File: src/rtl/mult_arb_pkg.sv
// Shared types and constants for the shared-multiplier arbiter.
package mult_arb_pkg;

    localparam int unsigned OPW              = 4;
    localparam int unsigned PRODW            = 8;
    localparam int unsigned NREQ_DEFAULT     = 4;
    localparam int unsigned BUSY_TMO_DEFAULT = 4;

    typedef enum logic [2:0] {
        StIdle,
        StIssue,
        StWaitBusy,
        StWaitDone,
        StRespond
    } arb_state_e;

    // Width of an index into n items, never narrower than one bit.
    function automatic int unsigned idx_width(input int unsigned n);
        return (n > 1) ? $clog2(n) : 1;
    endfunction

endpackage

File: src/rtl/mult_share_arbiter_if.sv
// Requester channels plus the multiplier side, as seen by the arbiter (slave) and its environment.
interface mult_share_arbiter_if #(
    parameter int unsigned NREQ = mult_arb_pkg::NREQ_DEFAULT
);
    import mult_arb_pkg::*;

    logic [NREQ-1:0]     req_valid;
    logic [NREQ-1:0]     req_ready;
    logic [NREQ*OPW-1:0] req_a;
    logic [NREQ*OPW-1:0] req_b;
    logic [NREQ-1:0]     rsp_valid;
    logic [NREQ-1:0]     rsp_ready;
    logic [PRODW-1:0]    rsp_product;

    logic                mul_start;
    logic [OPW-1:0]      mul_multiplier;
    logic [OPW-1:0]      mul_multiplicand;
    logic                mul_ready;
    logic [PRODW-1:0]    mul_product;

    modport slave (
        input  req_valid, req_a, req_b, rsp_ready, mul_ready, mul_product,
        output req_ready, rsp_valid, rsp_product, mul_start, mul_multiplier, mul_multiplicand
    );

    modport master (
        output req_valid, req_a, req_b, rsp_ready, mul_ready, mul_product,
        input  req_ready, rsp_valid, rsp_product, mul_start, mul_multiplier, mul_multiplicand
    );

endinterface

File: src/rtl/rr_arbiter.sv
// Round-robin grant: first requester at or after the pointer; pointer moves past the winner on advance.
module rr_arbiter
    import mult_arb_pkg::*;
#(
    parameter  int unsigned NREQ = NREQ_DEFAULT,
    localparam int unsigned IdxW = idx_width(NREQ)
) (
    input  logic            clk,
    input  logic            rst,
    input  logic [NREQ-1:0] req_i,
    input  logic            advance_i,
    output logic [NREQ-1:0] gnt_o,
    output logic [IdxW-1:0] gnt_idx_o,
    output logic            valid_o
);

    logic [IdxW-1:0] ptr_q, ptr_d;
    logic [IdxW-1:0] sel;
    int unsigned     pos;

    always_comb begin
        gnt_o     = '0;
        gnt_idx_o = '0;
        valid_o   = 1'b0;
        pos       = 0;
        sel       = '0;
        for (int unsigned k = 0; k < NREQ; k++) begin
            pos = 32'(ptr_q) + k;
            if (pos >= NREQ) begin
                pos = pos - NREQ;
            end
            sel = IdxW'(pos);
            if (!valid_o && req_i[sel]) begin
                valid_o    = 1'b1;
                gnt_o[sel] = 1'b1;
                gnt_idx_o  = sel;
            end
        end
    end

    always_comb begin
        ptr_d = ptr_q;
        if (advance_i && valid_o) begin
            ptr_d = (gnt_idx_o == IdxW'(NREQ - 1)) ? '0 : gnt_idx_o + 1'b1;
        end
    end

    always_ff @(posedge clk) begin
        if (rst) begin
            ptr_q <= '0;
        end else begin
            ptr_q <= ptr_d;
        end
    end

endmodule

File: src/rtl/mult_share_arbiter.sv
// Shares one sequential 4x4 multiplier among NREQ requesters, one transaction in flight at a time.
module mult_share_arbiter
    import mult_arb_pkg::*;
#(
    parameter int unsigned NREQ     = NREQ_DEFAULT,
    parameter int unsigned BUSY_TMO = BUSY_TMO_DEFAULT
) (
    input  logic                 clk,
    input  logic                 rst,
    mult_share_arbiter_if.slave  bus,
    output logic                 busy,
    output logic                 retry_err
);

    localparam int unsigned IdxW = idx_width(NREQ);
    localparam int unsigned TmoW = idx_width(BUSY_TMO);

    arb_state_e      state_q, state_d;
    logic [NREQ-1:0] arb_gnt;
    logic [IdxW-1:0] arb_idx;
    logic            arb_valid;
    logic            accept;

    logic [IdxW-1:0]  gnt_q, gnt_d;
    logic [OPW-1:0]   a_q, a_d, b_q, b_d;
    logic [TmoW-1:0]  tmo_q, tmo_d;
    logic [PRODW-1:0] prod_q, prod_d;
    logic [NREQ-1:0]  rsp_valid_q, rsp_valid_d;
    logic             start_q, start_d;
    logic             busy_q, busy_d;
    logic             retry_q, retry_d;

    // Only accept while idle and the multiplier is ready, so nothing is granted while it settles.
    assign accept        = (state_q == StIdle) && bus.mul_ready && arb_valid;
    assign bus.req_ready = accept ? arb_gnt : '0;

    rr_arbiter #(
        .NREQ (NREQ)
    ) u_rr (
        .clk       (clk),
        .rst       (rst),
        .req_i     (bus.req_valid),
        .advance_i (accept),
        .gnt_o     (arb_gnt),
        .gnt_idx_o (arb_idx),
        .valid_o   (arb_valid)
    );

    always_comb begin
        state_d = state_q;
        gnt_d   = gnt_q;
        a_d     = a_q;
        b_d     = b_q;
        tmo_d   = tmo_q;
        prod_d  = prod_q;
        retry_d = retry_q;
        unique case (state_q)
            StIdle: begin
                if (accept) begin
                    gnt_d   = arb_idx;
                    a_d     = bus.req_a[OPW*arb_idx +: OPW];
                    b_d     = bus.req_b[OPW*arb_idx +: OPW];
                    state_d = StIssue;
                end
            end
            StIssue: begin
                tmo_d   = '0;
                state_d = StWaitBusy;
            end
            StWaitBusy: begin
                if (!bus.mul_ready) begin
                    state_d = StWaitDone;
                end else if (tmo_q == TmoW'(BUSY_TMO - 1)) begin
                    // Start pulse was apparently missed; reissue with the same operands.
                    retry_d = 1'b1;
                    state_d = StIssue;
                end else begin
                    tmo_d = tmo_q + 1'b1;
                end
            end
            StWaitDone: begin
                if (bus.mul_ready) begin
                    prod_d  = bus.mul_product;
                    state_d = StRespond;
                end
            end
            StRespond: begin
                if (bus.rsp_ready[gnt_q]) begin
                    state_d = StIdle;
                end
            end
            default: state_d = StIdle;
        endcase

        start_d     = (state_d == StIssue);
        busy_d      = (state_d != StIdle);
        rsp_valid_d = '0;
        if (state_d == StRespond) begin
            rsp_valid_d[gnt_d] = 1'b1;
        end
    end

    always_ff @(posedge clk) begin
        if (rst) begin
            state_q     <= StIdle;
            gnt_q       <= '0;
            a_q         <= '0;
            b_q         <= '0;
            tmo_q       <= '0;
            prod_q      <= '0;
            rsp_valid_q <= '0;
            start_q     <= 1'b0;
            busy_q      <= 1'b0;
            retry_q     <= 1'b0;
        end else begin
            state_q     <= state_d;
            gnt_q       <= gnt_d;
            a_q         <= a_d;
            b_q         <= b_d;
            tmo_q       <= tmo_d;
            prod_q      <= prod_d;
            rsp_valid_q <= rsp_valid_d;
            start_q     <= start_d;
            busy_q      <= busy_d;
            retry_q     <= retry_d;
        end
    end

    assign bus.rsp_valid        = rsp_valid_q;
    assign bus.rsp_product      = prod_q;
    assign bus.mul_start        = start_q;
    assign bus.mul_multiplier   = a_q;
    assign bus.mul_multiplicand = b_q;
    assign busy                 = busy_q;
    assign retry_err            = retry_q;

    a_req_ready_onehot: assert property (@(posedge clk) disable iff (rst)
        $onehot0(bus.req_ready));
    a_rsp_valid_onehot: assert property (@(posedge clk) disable iff (rst)
        $onehot0(bus.rsp_valid));
    a_start_single: assert property (@(posedge clk) disable iff (rst)
        start_q |=> !start_q);

endmodule

File: src/flat_wrapper.sv
// flat-port wrapper written by rule: the top's interface ports become plain ports
module mult_share_arbiter_flat import mult_arb_pkg::*;
#(
    parameter int unsigned NREQ     = NREQ_DEFAULT,
    parameter int unsigned BUSY_TMO = BUSY_TMO_DEFAULT
)
  (clk, rst, busy, retry_err, bus_req_valid, bus_req_a, bus_req_b, bus_rsp_ready, bus_mul_ready, bus_mul_product, bus_req_ready, bus_rsp_valid, bus_rsp_product, bus_mul_start, bus_mul_multiplier, bus_mul_multiplicand);
  mult_share_arbiter_if #(.NREQ(NREQ)) bus_i ();
  input  logic clk;
  input  logic rst;
  output logic busy;
  output logic retry_err;
  input wire logic [$bits(bus_i.req_valid)-1:0] bus_req_valid;
  input wire logic [$bits(bus_i.req_a)-1:0] bus_req_a;
  input wire logic [$bits(bus_i.req_b)-1:0] bus_req_b;
  input wire logic [$bits(bus_i.rsp_ready)-1:0] bus_rsp_ready;
  input wire logic [$bits(bus_i.mul_ready)-1:0] bus_mul_ready;
  input wire logic [$bits(bus_i.mul_product)-1:0] bus_mul_product;
  output wire logic [$bits(bus_i.req_ready)-1:0] bus_req_ready;
  output wire logic [$bits(bus_i.rsp_valid)-1:0] bus_rsp_valid;
  output wire logic [$bits(bus_i.rsp_product)-1:0] bus_rsp_product;
  output wire logic [$bits(bus_i.mul_start)-1:0] bus_mul_start;
  output wire logic [$bits(bus_i.mul_multiplier)-1:0] bus_mul_multiplier;
  output wire logic [$bits(bus_i.mul_multiplicand)-1:0] bus_mul_multiplicand;
  assign bus_i.req_valid = bus_req_valid;
  assign bus_i.req_a = bus_req_a;
  assign bus_i.req_b = bus_req_b;
  assign bus_i.rsp_ready = bus_rsp_ready;
  assign bus_i.mul_ready = bus_mul_ready;
  assign bus_i.mul_product = bus_mul_product;
  assign bus_req_ready = bus_i.req_ready;
  assign bus_rsp_valid = bus_i.rsp_valid;
  assign bus_rsp_product = bus_i.rsp_product;
  assign bus_mul_start = bus_i.mul_start;
  assign bus_mul_multiplier = bus_i.mul_multiplier;
  assign bus_mul_multiplicand = bus_i.mul_multiplicand;
  mult_share_arbiter #(.NREQ(NREQ), .BUSY_TMO(BUSY_TMO)) u_core (.clk(clk), .rst(rst), .bus(bus_i), .busy(busy), .retry_err(retry_err));
endmodule
File: config.mk
export PLATFORM = ihp-sg13g2
export DESIGN_NAME = mult_share_arbiter_flat
export DESIGN_NICKNAME = d
export VERILOG_FILES = /design/src/rtl/mult_arb_pkg.sv /design/src/rtl/mult_share_arbiter_if.sv /design/src/rtl/rr_arbiter.sv /design/src/rtl/mult_share_arbiter.sv /design/src/flat_wrapper.sv
export SDC_FILE = /design/constraint.sdc
export NUM_CORES = 1
export LEC_CHECK = 0
export BUFFER_PORTS_ARGS = -buffer_cell sg13g2_buf_2
export CELL_PAD_IN_SITES_DETAIL_PLACEMENT = 0
export CELL_PAD_IN_SITES_GLOBAL_PLACEMENT = 1
export CORE_UTILIZATION = 42
export DETAILED_ROUTE_END_ITERATION = 10
export HOLD_SLACK_MARGIN = 0.03
export PLACE_DENSITY_LB_ADDON = 0.1
export SETUP_SLACK_MARGIN = 0.1
export SYNTH_ARGS = -nofsm -noshare
export SYNTH_HDL_FRONTEND = slang
export SYNTH_SLANG_ARGS = --single-unit
export TNS_END_PERCENT = 50
File: constraint.sdc
create_clock -name clk -period 2.4 [get_ports clk]
set_input_delay 0.36 -clock clk [delete_from_list [all_inputs] [get_ports clk]]
set_output_delay 0.36 -clock clk [all_outputs]
set_load 0.02 [all_outputs]
==> metrics.cfg, run 1 <==
[outcome]
status=complete, no violations

[die]
top_level_ports=78
rows=24
die_y_um=128.9
core_sq_mm=0.008491
start_util_pct=43.65
tap_cells=0
dieArea_sq_mm=0.01663
die_w_um=128.9

[critical_path]
worstSetupEndpointType=primary output
start_kind=register
critPathRequiredTime_ns=2.04
crit_type=register to primary output
r2r_end=u_core.bus.mul_multiplicand[0]
rr_worst_depth=9
crit_family=buffers and inverters
path_cells=buf_1 > mux2_1 > a22oi_1 > and2_1 > nand3_1 > inv_1 > buf_2
rrSetupSlack_ns=0.74
crit_path_top_delay_cell=dfrbpq_1
cp.arrival_ns=1.41
worstPathMaxFanout=8
critical_path_buf_inv_count=3
cp_slowest_stage_delay_ns=0.21
rr_startpoint=u_core.u_rr.ptr_q[1]

[power_and_ir_drop]
p_leak_nw=259.7
power.density_mw_per_mm2=269.0
peakVddDrop_v=0.001352

[sta]
holdWs_ns=0.2899
slew_headroom_pct=87.76
drv_fanout=0
tightest_slew_ns=0.3070
max_freq_mhz=563.9
setup_viol=0
finalSetupTns_ns=0
final_max_slew_viol_count=0
hold_viol_final=0
finalCritPeriodShare_pct=73.89
skew_ns=0.003664
grt_setup_unrepaired=no
period_needed_ns=1.773

[hold_path]
whs_endpoint=u_core.retry_err
hold_depth=2
hold_start=u_core.retry_err
min_path_type=register to register

[finish]
drive_gt1_share_pct=23.73
areaGrowthSynthToFinish_pct=24.47
final_design_area_no_fill_sq_mm=0.004614
num-nets-final=428
n_antenna_cell=0
fin_cells=375

[detailed_routing]
drc=0
viasPerCell=5.339
wl_metal4_um=130
first_iter_violations=74
wl_metal2_um=4506
vias=2002
dr_wl_metal3_um=3306
routed_wl_um=7943
wire_per_inst_um=21.18
postRouteAntennaNets=0
dr.pass1.iters=4

[flow_run]
maxCapViolations=0

[synth]
synthTopCellsByArea=dfrbpq_1 42%, a21oi_1 10%, nand3_1 6.6%
synth_top_area_cell=dfrbpq_1
ys_types=29
synth_area_sq_mm=0.003707
ys_ff_latch=32
yosys_warnings=1
seq_area_frac_synth_pct=42.29
syn_avg_cell_area_sq_um=14.37
ys.flop_type=dfrbpq_1
synth_most_common_cell=a21oi_1
netlist_instances=258
synth_top_area_share_pct=42.29
netlist_top_cells_count=42 x a21oi_1, 32 x dfrbpq_1, 32 x inv_1

[clocking]
cts_resized=0
cts_tree=done
clk_pin_slew_ns=0.04
clockBufferDepth=2
clock-root-buffer=buf_4
cts_hold_buf=0
clock_latency_ns=0.22
h-tree-depth=3
cts_buffers=9
postCtsSetupBuffers=0
clock_sink_count=32

[placement]
portBuffers=77
dp_hpwl_um=6438
placed_area_sq_mm=0.004483
dp_cells=366
place_congestion=0.5106

[global_routing]
grt_pass1_wl_um=12280
first_global_vias=2011
gr-total-overflow=0
grt_max_degree=9
grt_util_all_layers_pct=6.650
antenna_found_initial=0

-- tightest hold or removal path: stages (launching register included) --
cell	delay, ns
dfrbpq_1	0.18
inv_1	0.03
a21oi_1	0.05
-- final cells by class --
type / count / area, sq um
Clock buffer: 9 / 130.6
Sequential cell: 32 / 1568
Tie cell: 32 / 232.2
Inverter: 32 / 174.2
Fill cell: 523 / 3877
Multi-Input combinational cell: 177 / 1695
Timing Repair Buffer: 93 / 814.7
-- cell families after synthesis --
family,share of synthesized area (%)
AND/OR/NAND/NOR,26.33
AO/OA/AOI/OAI,17.86
buffers and inverters,11.80
flip-flops,42.29
multiplexers,1.517
other,0.1958
-- cell usage in the layout, fill, tap and decap left out, types with 2 or more instances in the layout --
master    instances
and3_1           19
a22oi_1           2
nand2b_1          4
a21oi_1          42
o21ai_1          24
tiehi            32
dfrbpq_1         32
nor2_1           11
nand3_1          27
nand4_1           2
and2_1            6
buf_2            77
nand2_1          22
inv_1            32
buf_1            16
nor2b_1           6
nor3_1            2
buf_4             9
-- power by group --
part / internal [mW] / total [mW] / switching, mW
clock network: 0.137 / 0.261 / 0.124
logic: 0.0864 / 0.203 / 0.116
registers: 0.762 / 0.777 / 0.0152
-- worst max path at each step --
stage	cells after the start	slack (ns)	from	end
2_1_floorplan	6	1.06	bus_req_valid[0]	bus_req_ready[3]
3_5_place_dp	9	0.65	bus_req_valid[3]	u_core.bus.mul_multiplicand[0]
6_report	7	0.63	u_core.u_rr.ptr_q[1]	bus_req_ready[3]
4_1_cts	7	0.59	u_core.u_rr.ptr_q[1]	bus_req_ready[3]
3_3_place_gp	9	0.74	bus_req_valid[2]	u_core.bus.mul_multiplicand[0]
5_1_grt	7	0.45	u_core.u_rr.ptr_q[1]	bus_req_ready[3]
-- flip-flops by register name, summed over array words and instances (netlist names) --
name                         cells
u_core.bus.mul_multiplicand      4
u_core.bus.mul_multiplier        4
u_core.bus.mul_start             1
u_core.bus.rsp_product           8
u_core.bus.rsp_valid             4
u_core.busy                      1
u_core.gnt_q                     2
u_core.retry_err                 1
u_core.state_q                   3
u_core.tmo_q                     2
u_core.u_rr.ptr_q                2
-- per-stage QoR --
stage,power (mW),setup WS [ns],utilization (%)
after detailed placement,0.9895,0.6527,52.80
final,1.241,0.6267,54.34
after CTS,1.255,0.5877,54.34
after global placement,0.9877,0.7386,52.80
after floorplan,0.9357,1.065,-
after global routing,1.303,0.4528,54.34
-- routing by layer --
layer   up-vias  share of wire, %  global-route usage, %
Metal2      870                57                  17.58
Metal1     1106                 -                      -
Metal5        -                 0                      0
Metal3       26                42                  9.923
Metal4        0               1.6                      0
(Power assumes the default switching activity.)
==> run 2, diff against run 1 <==
- ABC_AREA: default -> 1
- CORE_UTILIZATION: 42 -> 38
- clock period: 2.4 -> 1.7 ns (I/O delays scaled with it)
==> run 2 against run 1 <==
  * The flow now finishes with violations (negative setup slack)
  * Sequential cell count unchanged
  * Synthesized cell count increased by 14%
  * Routed wire length rose by 12%
  * Count of clock-buffer cells in the layout did not move
  * Critical path type unchanged
  * Largest cell class unchanged
==> metrics.cfg, run 2 <==
[synth]
synth_top_area_cell=dfrbpq_1
yosys_warnings=1
seq_area_frac_synth_pct=41.94
netlist_instances=295
ys_types=26
ys_ff_latch=32
synth_top_area_share_pct=41.94
synth_area_sq_mm=0.003738
syn_avg_cell_area_sq_um=12.67
synth_most_common_cell=nand2_1
synthTopCellsByArea=dfrbpq_1 42%, nand2_1 13%, nand3_1 8.7%
ys.flop_type=dfrbpq_1
netlist_top_cells_count=66 x nand2_1, 38 x inv_1, 36 x nand3_1

[hold_path]
hold_depth=3
min_path_type=input port to register
hold_start=bus_mul_product[1]
whs_endpoint=u_core.bus.rsp_product[1]

[finish]
final_design_area_no_fill_sq_mm=0.005436
largest_reg_flops=8
areaGrowthSynthToFinish_pct=45.44
multiInputGateArea_sq_mm=0.001940
seqCellArea_sq_mm=0.001571
n_antenna_cell=0
fin_cells=452
fillers=570
final_common_cell=buf_2
num-nets-final=505
final_cell_mix=82 x buf_2, 50 x nand2_1, 36 x nand3_1, 36 x buf_1, 32 x tiehi
drive_gt1_share_pct=34.96

[power_and_ir_drop]
p_seq_share_pct=38.9
p_total_mw=3.169
swShare_pct=31.81
combPwrFrac_pct=49.6
p_leak_nw=272.9
p_int_mw=2.161
power.density_mw_per_mm2=583.0
peakVddDrop_v=0.004875
p_clk_share_pct=11.5
power_switching_mw=1.008

[outcome]
status=complete, but fails checks
violations=negative setup slack

[global_routing]
globalRoute.busiestLayer=Metal2
first_global_vias=2313
grt_max_degree=9
metal3_usage_pct=11.19
antenna_found_initial=0
grtUsagemetal2_pct=16.56
grt_pass1_wl_um=13550
metal4_usage_pct=0.07823
grt_util_all_layers_pct=6.806
gr-total-overflow=0

[sta]
tightest_slew_ns=0.1894
final_max_slew_viol_count=0
fin_ws_ns=-0.004331
period_needed_ns=1.704
finalCritPeriodShare_pct=100.3
skew_ns=0.002836
drv_fanout=0
slew_headroom_pct=92.45
grt_setup_unrepaired=yes
max_freq_mhz=586.7
setup_viol=1
hold_viol_final=0

[die]
rows=25
dieArea_sq_mm=0.01800
top_level_ports=78
start_util_pct=40.00
tap_cells=0
die_y_um=134.2
core_sq_mm=0.009344
die_w_um=134.2

[clocking]
clock-root-buffer=buf_4
h-tree-depth=3
clk_pin_slew_ns=0.04
cts_tree=done
clockBufferDepth=2
cts_buffers=9
clock_sink_count=32
clock_latency_ns=0.22

[detailed_routing]
vias=2272
routed_wl_um=8883
dr.pass1.iters=4
first_iter_violations=118
viasPerCell=5.027
wire_per_inst_um=19.65
drc=0
postRouteAntennaNets=0

[critical_path]
rrSetupSlack_ns=0.01
r2r_end=u_core.u_rr.ptr_q[1]
crit_type=register to primary output
critPathRequiredTime_ns=1.44
start_kind=register
rr_startpoint=u_core.u_rr.ptr_q[0]
cp.arrival_ns=1.45
worstSetupEndpointType=primary output
rr_worst_depth=18
worstPathMaxFanout=7

[placement]
dp_cells=412
placed_area_sq_mm=0.004676
portBuffers=77
place_congestion=0.5357
dp_hpwl_um=6884

[flow_run]
maxCapViolations=0

[run 2: changes by cell type after synthesis, moves of 6 or more]
cell,before,now
nand2_1,22,66
nand3_1,27,36
and3_1,19,1
a21oi_1,42,18
nor2_1,11,26
inv_1,32,38
nor2b_1,6,14
o21ai_1,24,17
and2_1,6,0
nor3_1,2,11
[run 2: how the worst max path moves through the flow]
stage                         start                      end  slack, ns  cells after the start
2_1_floorplan  u_core.u_rr.ptr_q[0]         bus_req_ready[3]       0.17                     10
3_3_place_gp       bus_req_valid[2]  u_core.bus.rsp_valid[2]      -0.01                     10
3_5_place_dp       bus_req_valid[2]  u_core.bus.rsp_valid[2]       0.02                     10
4_1_cts        u_core.u_rr.ptr_q[0]         bus_req_ready[2]       0.04                     13
5_1_grt        u_core.u_rr.ptr_q[0]         bus_req_ready[0]      -0.13                     11
6_report       u_core.u_rr.ptr_q[0]         bus_req_ready[0]     -0.004                     11
[run 2: logic make-up after synthesis]
group                  count (synthesis)  share of synthesized area (%)
XOR/XNOR                               2                         0.7767
flip-flops                            32                          41.94
buffers and inverters                 52                          9.806
AND/OR/NAND/NOR                      172                          38.40
AO/OA/AOI/OAI                         36                          8.883
other                                  1                         0.1942
[run 2: per-layer routing]
layer | vias to the layer above | wire, um
Metal2 | 967 | 4690
Metal4 | 0 | 296
Metal3 | 62 | 3896
Metal5 | - | 0
Metal1 | 1243 | -
[run 2: power groups by stage]
stage	sequential, mW	combinational, mW	clock (mW)
after floorplan	1.26	0.724	0
final	1.23	1.57	0.363
after global placement	1.24	1.00	0
after CTS	1.24	1.15	0.380
after global routing	1.25	1.73	0.409
after detailed placement	1.24	0.997	0
[run 2: layout make-up]
cell class	instances	share of cell area, %
Tie cell	32	4.272
Clock buffer	9	2.403
Sequential cell	32	28.91
Inverter	39	4.239
Multi-Input combinational cell	210	35.68
Timing Repair Buffer	130	24.50
[run 2: repair_timing]
item | 4_1_cts | 5_1_grt
setup buffers | 16 | 15
hold buffers | 0 | 0
endpoints found under the setup margin | 15 | 21
gates resized for setup | 25 | 49
pin swaps | 9 | 15
[run 2: metrics by stage]
stage | setup slack, ns | setup TNS, ns | hold slack (ns) | util [%]
finish | -0.004331 | -0.004331 | 0.2433 | 58.17
global route | -0.1296 | -1.219 | 0.2221 | 58.17
CTS | 0.04167 | 0 | 0.2336 | 54.14
detailed placement | 0.02011 | 0 | 0.2758 | 50.04
global placement | -0.01196 | -0.01660 | 0.2761 | 50.04
floorplan | 0.1713 | 0 | 0.2782 | -
[run 2: critical path: stages (launching register included)]
cell and delay (ns):
dfrbpq_2 0.24, buf_8 0.10, xnor2_1 0.17, nand2_2 0.11, buf_2 0.10, nand2_2 0.03, nand2_2 0.07, buf_1 0.08
o21ai_1 0.10, a21oi_1 0.08, nor2_1 0.06, buf_2 0.10
==> run 3, diff against run 2 <==
- CORE_ASPECT_RATIO: default -> 0.8
==> run 3 against run 2 <==
  * The flow now finishes without violations
  * Highest routed layer is now Metal5
  * Count of clock-buffer cells in the layout unchanged
  * Routed wire length is 1.3% lower
  * First-iteration DRC count shrank 26%
==> metrics.cfg, run 3 (same netlist as run 2, synthesis figures left out) <==
[placement]
dp_hpwl_um=6923
portBuffers=77
place_congestion=0.5411

[sta]
finalCritPeriodShare_pct=96.99
grt_setup_unrepaired=yes
tightest_slew_ns=0.2530
period_needed_ns=1.649
setup_viol=0
holdWs_ns=0.2454
slew_headroom_pct=89.91
hold_viol_final=0
final_max_slew_viol_count=0
finalSetupTns_ns=0
drv_fanout=0
skew_ns=0.004535
max_freq_mhz=606.5

[clocking]
cts_buffers=9
clock_latency_ns=0.22
clockBufferDepth=2
clock_sink_count=32
cts_tree=done
clk_pin_slew_ns=0.04
h-tree-depth=3
clock-root-buffer=buf_4

[global_routing]
globalRoute.busiestLayer=Metal2
metal4_usage_pct=0
gr-total-overflow=0
grt_pass1_wl_um=13310
antenna_found_initial=0
first_global_vias=2326
grtUsagemetal2_pct=14.75
grt_max_degree=9
metal3_usage_pct=11.42
grt_util_all_layers_pct=6.454

[die]
core_sq_mm=0.009598
die_y_um=123.7
rows=23
dieArea_sq_mm=0.01805
die_w_um=145.9
start_util_pct=38.94
tap_cells=0
top_level_ports=78

[detailed_routing]
dr.pass1.iters=4
viasPerCell=4.916
postRouteAntennaNets=0
vias=2222
routed_wl_um=8767
drc=0
wire_per_inst_um=19.40
first_iter_violations=87

[finish]
areaGrowthSynthToFinish_pct=42.43
n_antenna_cell=0
num-nets-final=505
fin_util_pct=55.46
fillers=582
final_common_cell=buf_2
largest_reg_flops=8
final_cell_mix=81 x buf_2, 57 x nand2_1, 39 x buf_1
drive_gt1_share_pct=30.75

[flow_run]
maxCapViolations=0

[critical_path]
worstSetupEndpointType=register
worstPathMaxFanout=8
crit_type=register to register
cp.arrival_ns=1.74
critPathRequiredTime_ns=1.79
start_kind=register

[power_and_ir_drop]
p_leak_nw=292.6
power.density_mw_per_mm2=568.6
peakVddDrop_v=0.007731

[outcome]
status=complete, no violations

[hold_path]
min_path_type=input port to register

[run 3: cell count changes in the layout (fill, tap and decap cells not counted), moves of 2 or more]
cell,delta
nand2_1,+7
nand2_2,-7
nor2b_1,+4
nor2b_2,-4
buf_1,+3
nor2_1,+3
nor2_2,-3
inv_1,+2
inv_2,-2
[run 3: metrics by stage]
stage / area (sq um) / worst slack, ns / power [mW] / cells
global route: 5323 / -0.09276 / 3.223 / 452
floorplan: 3963 / 0.1713 / 1.987 / 326
finish: 5323 / 0.05110 / 3.027 / 452
global placement: 4719 / 0.1253 / 2.306 / 415
CTS: 5037 / 0.09996 / 2.775 / 435
detailed placement: 4719 / 0.04523 / 2.308 / 415
[run 3: layout make-up]
cell class	instances	area [sq um]	area share, %
clock buffer	9	130.6	2.454
inverter	39	226.8	4.260
multi-input combinational	210	1887	35.45
sequential	32	1571	29.52
tie	32	232.2	4.363
timing repair buffer	130	1276	23.96
[run 3: repair_timing]
action                                  4_1_cts  5_1_grt
hold buffers                                  0        0
setup buffers                                11       17
resized for setup                            22       24
endpoints found under the setup margin       14       16
pin swaps                                     4       18
endpoints found under the hold margin         0        0
[run 3: final timing paths]
check | startpoint | to | slack, ns | cells past startpoint
worst max-delay path | u_core.u_rr.ptr_q[0] | u_core.u_rr.ptr_q[1] | 0.05 | 19
worst min-delay path | bus_mul_product[1] | u_core.bus.rsp_product[1] | 0.25 | 3
worst max register to register | u_core.u_rr.ptr_q[0] | u_core.u_rr.ptr_q[1] | 0.05 | 19
worst min register to register | u_core.retry_err | u_core.retry_err | 0.28 | 2
[run 3: report_power, final]
group / total [mW] / internal, mW / switching, mW
sequential: 1.23 / 1.18 / 0.0539
combinational: 1.43 / 0.674 / 0.761
clock: 0.362 / 0.193 / 0.169
total: 3.03 / 2.04 / 0.983
[run 3: metal layers]
layer | routed length, um | share of wire (%) | vias up
Metal1 | - | - | 1247
Metal2 | 4597 | 52 | 966
Metal3 | 4119 | 47 | 7
Metal4 | 21 | 0.24 | 2
Metal5 | 29 | 0.33 | -
[run 3: worst max-delay path: stages, from the launching register on]
cell      delay (ns)
dfrbpq_2        0.20
buf_8           0.09
xnor2_1         0.14
nand2_2         0.08
inv_2           0.03
nor2_2          0.07
nand3_1         0.12
nand2_1         0.06
nand2_1         0.05
nand2_1         0.04
nand3_1         0.13
buf_1           0.10
buf_1           0.07
buf_1           0.07
buf_1           0.06
buf_1           0.06
buf_1           0.07
nand2_2         0.03
nor2_2          0.03
nor2_2          0.03
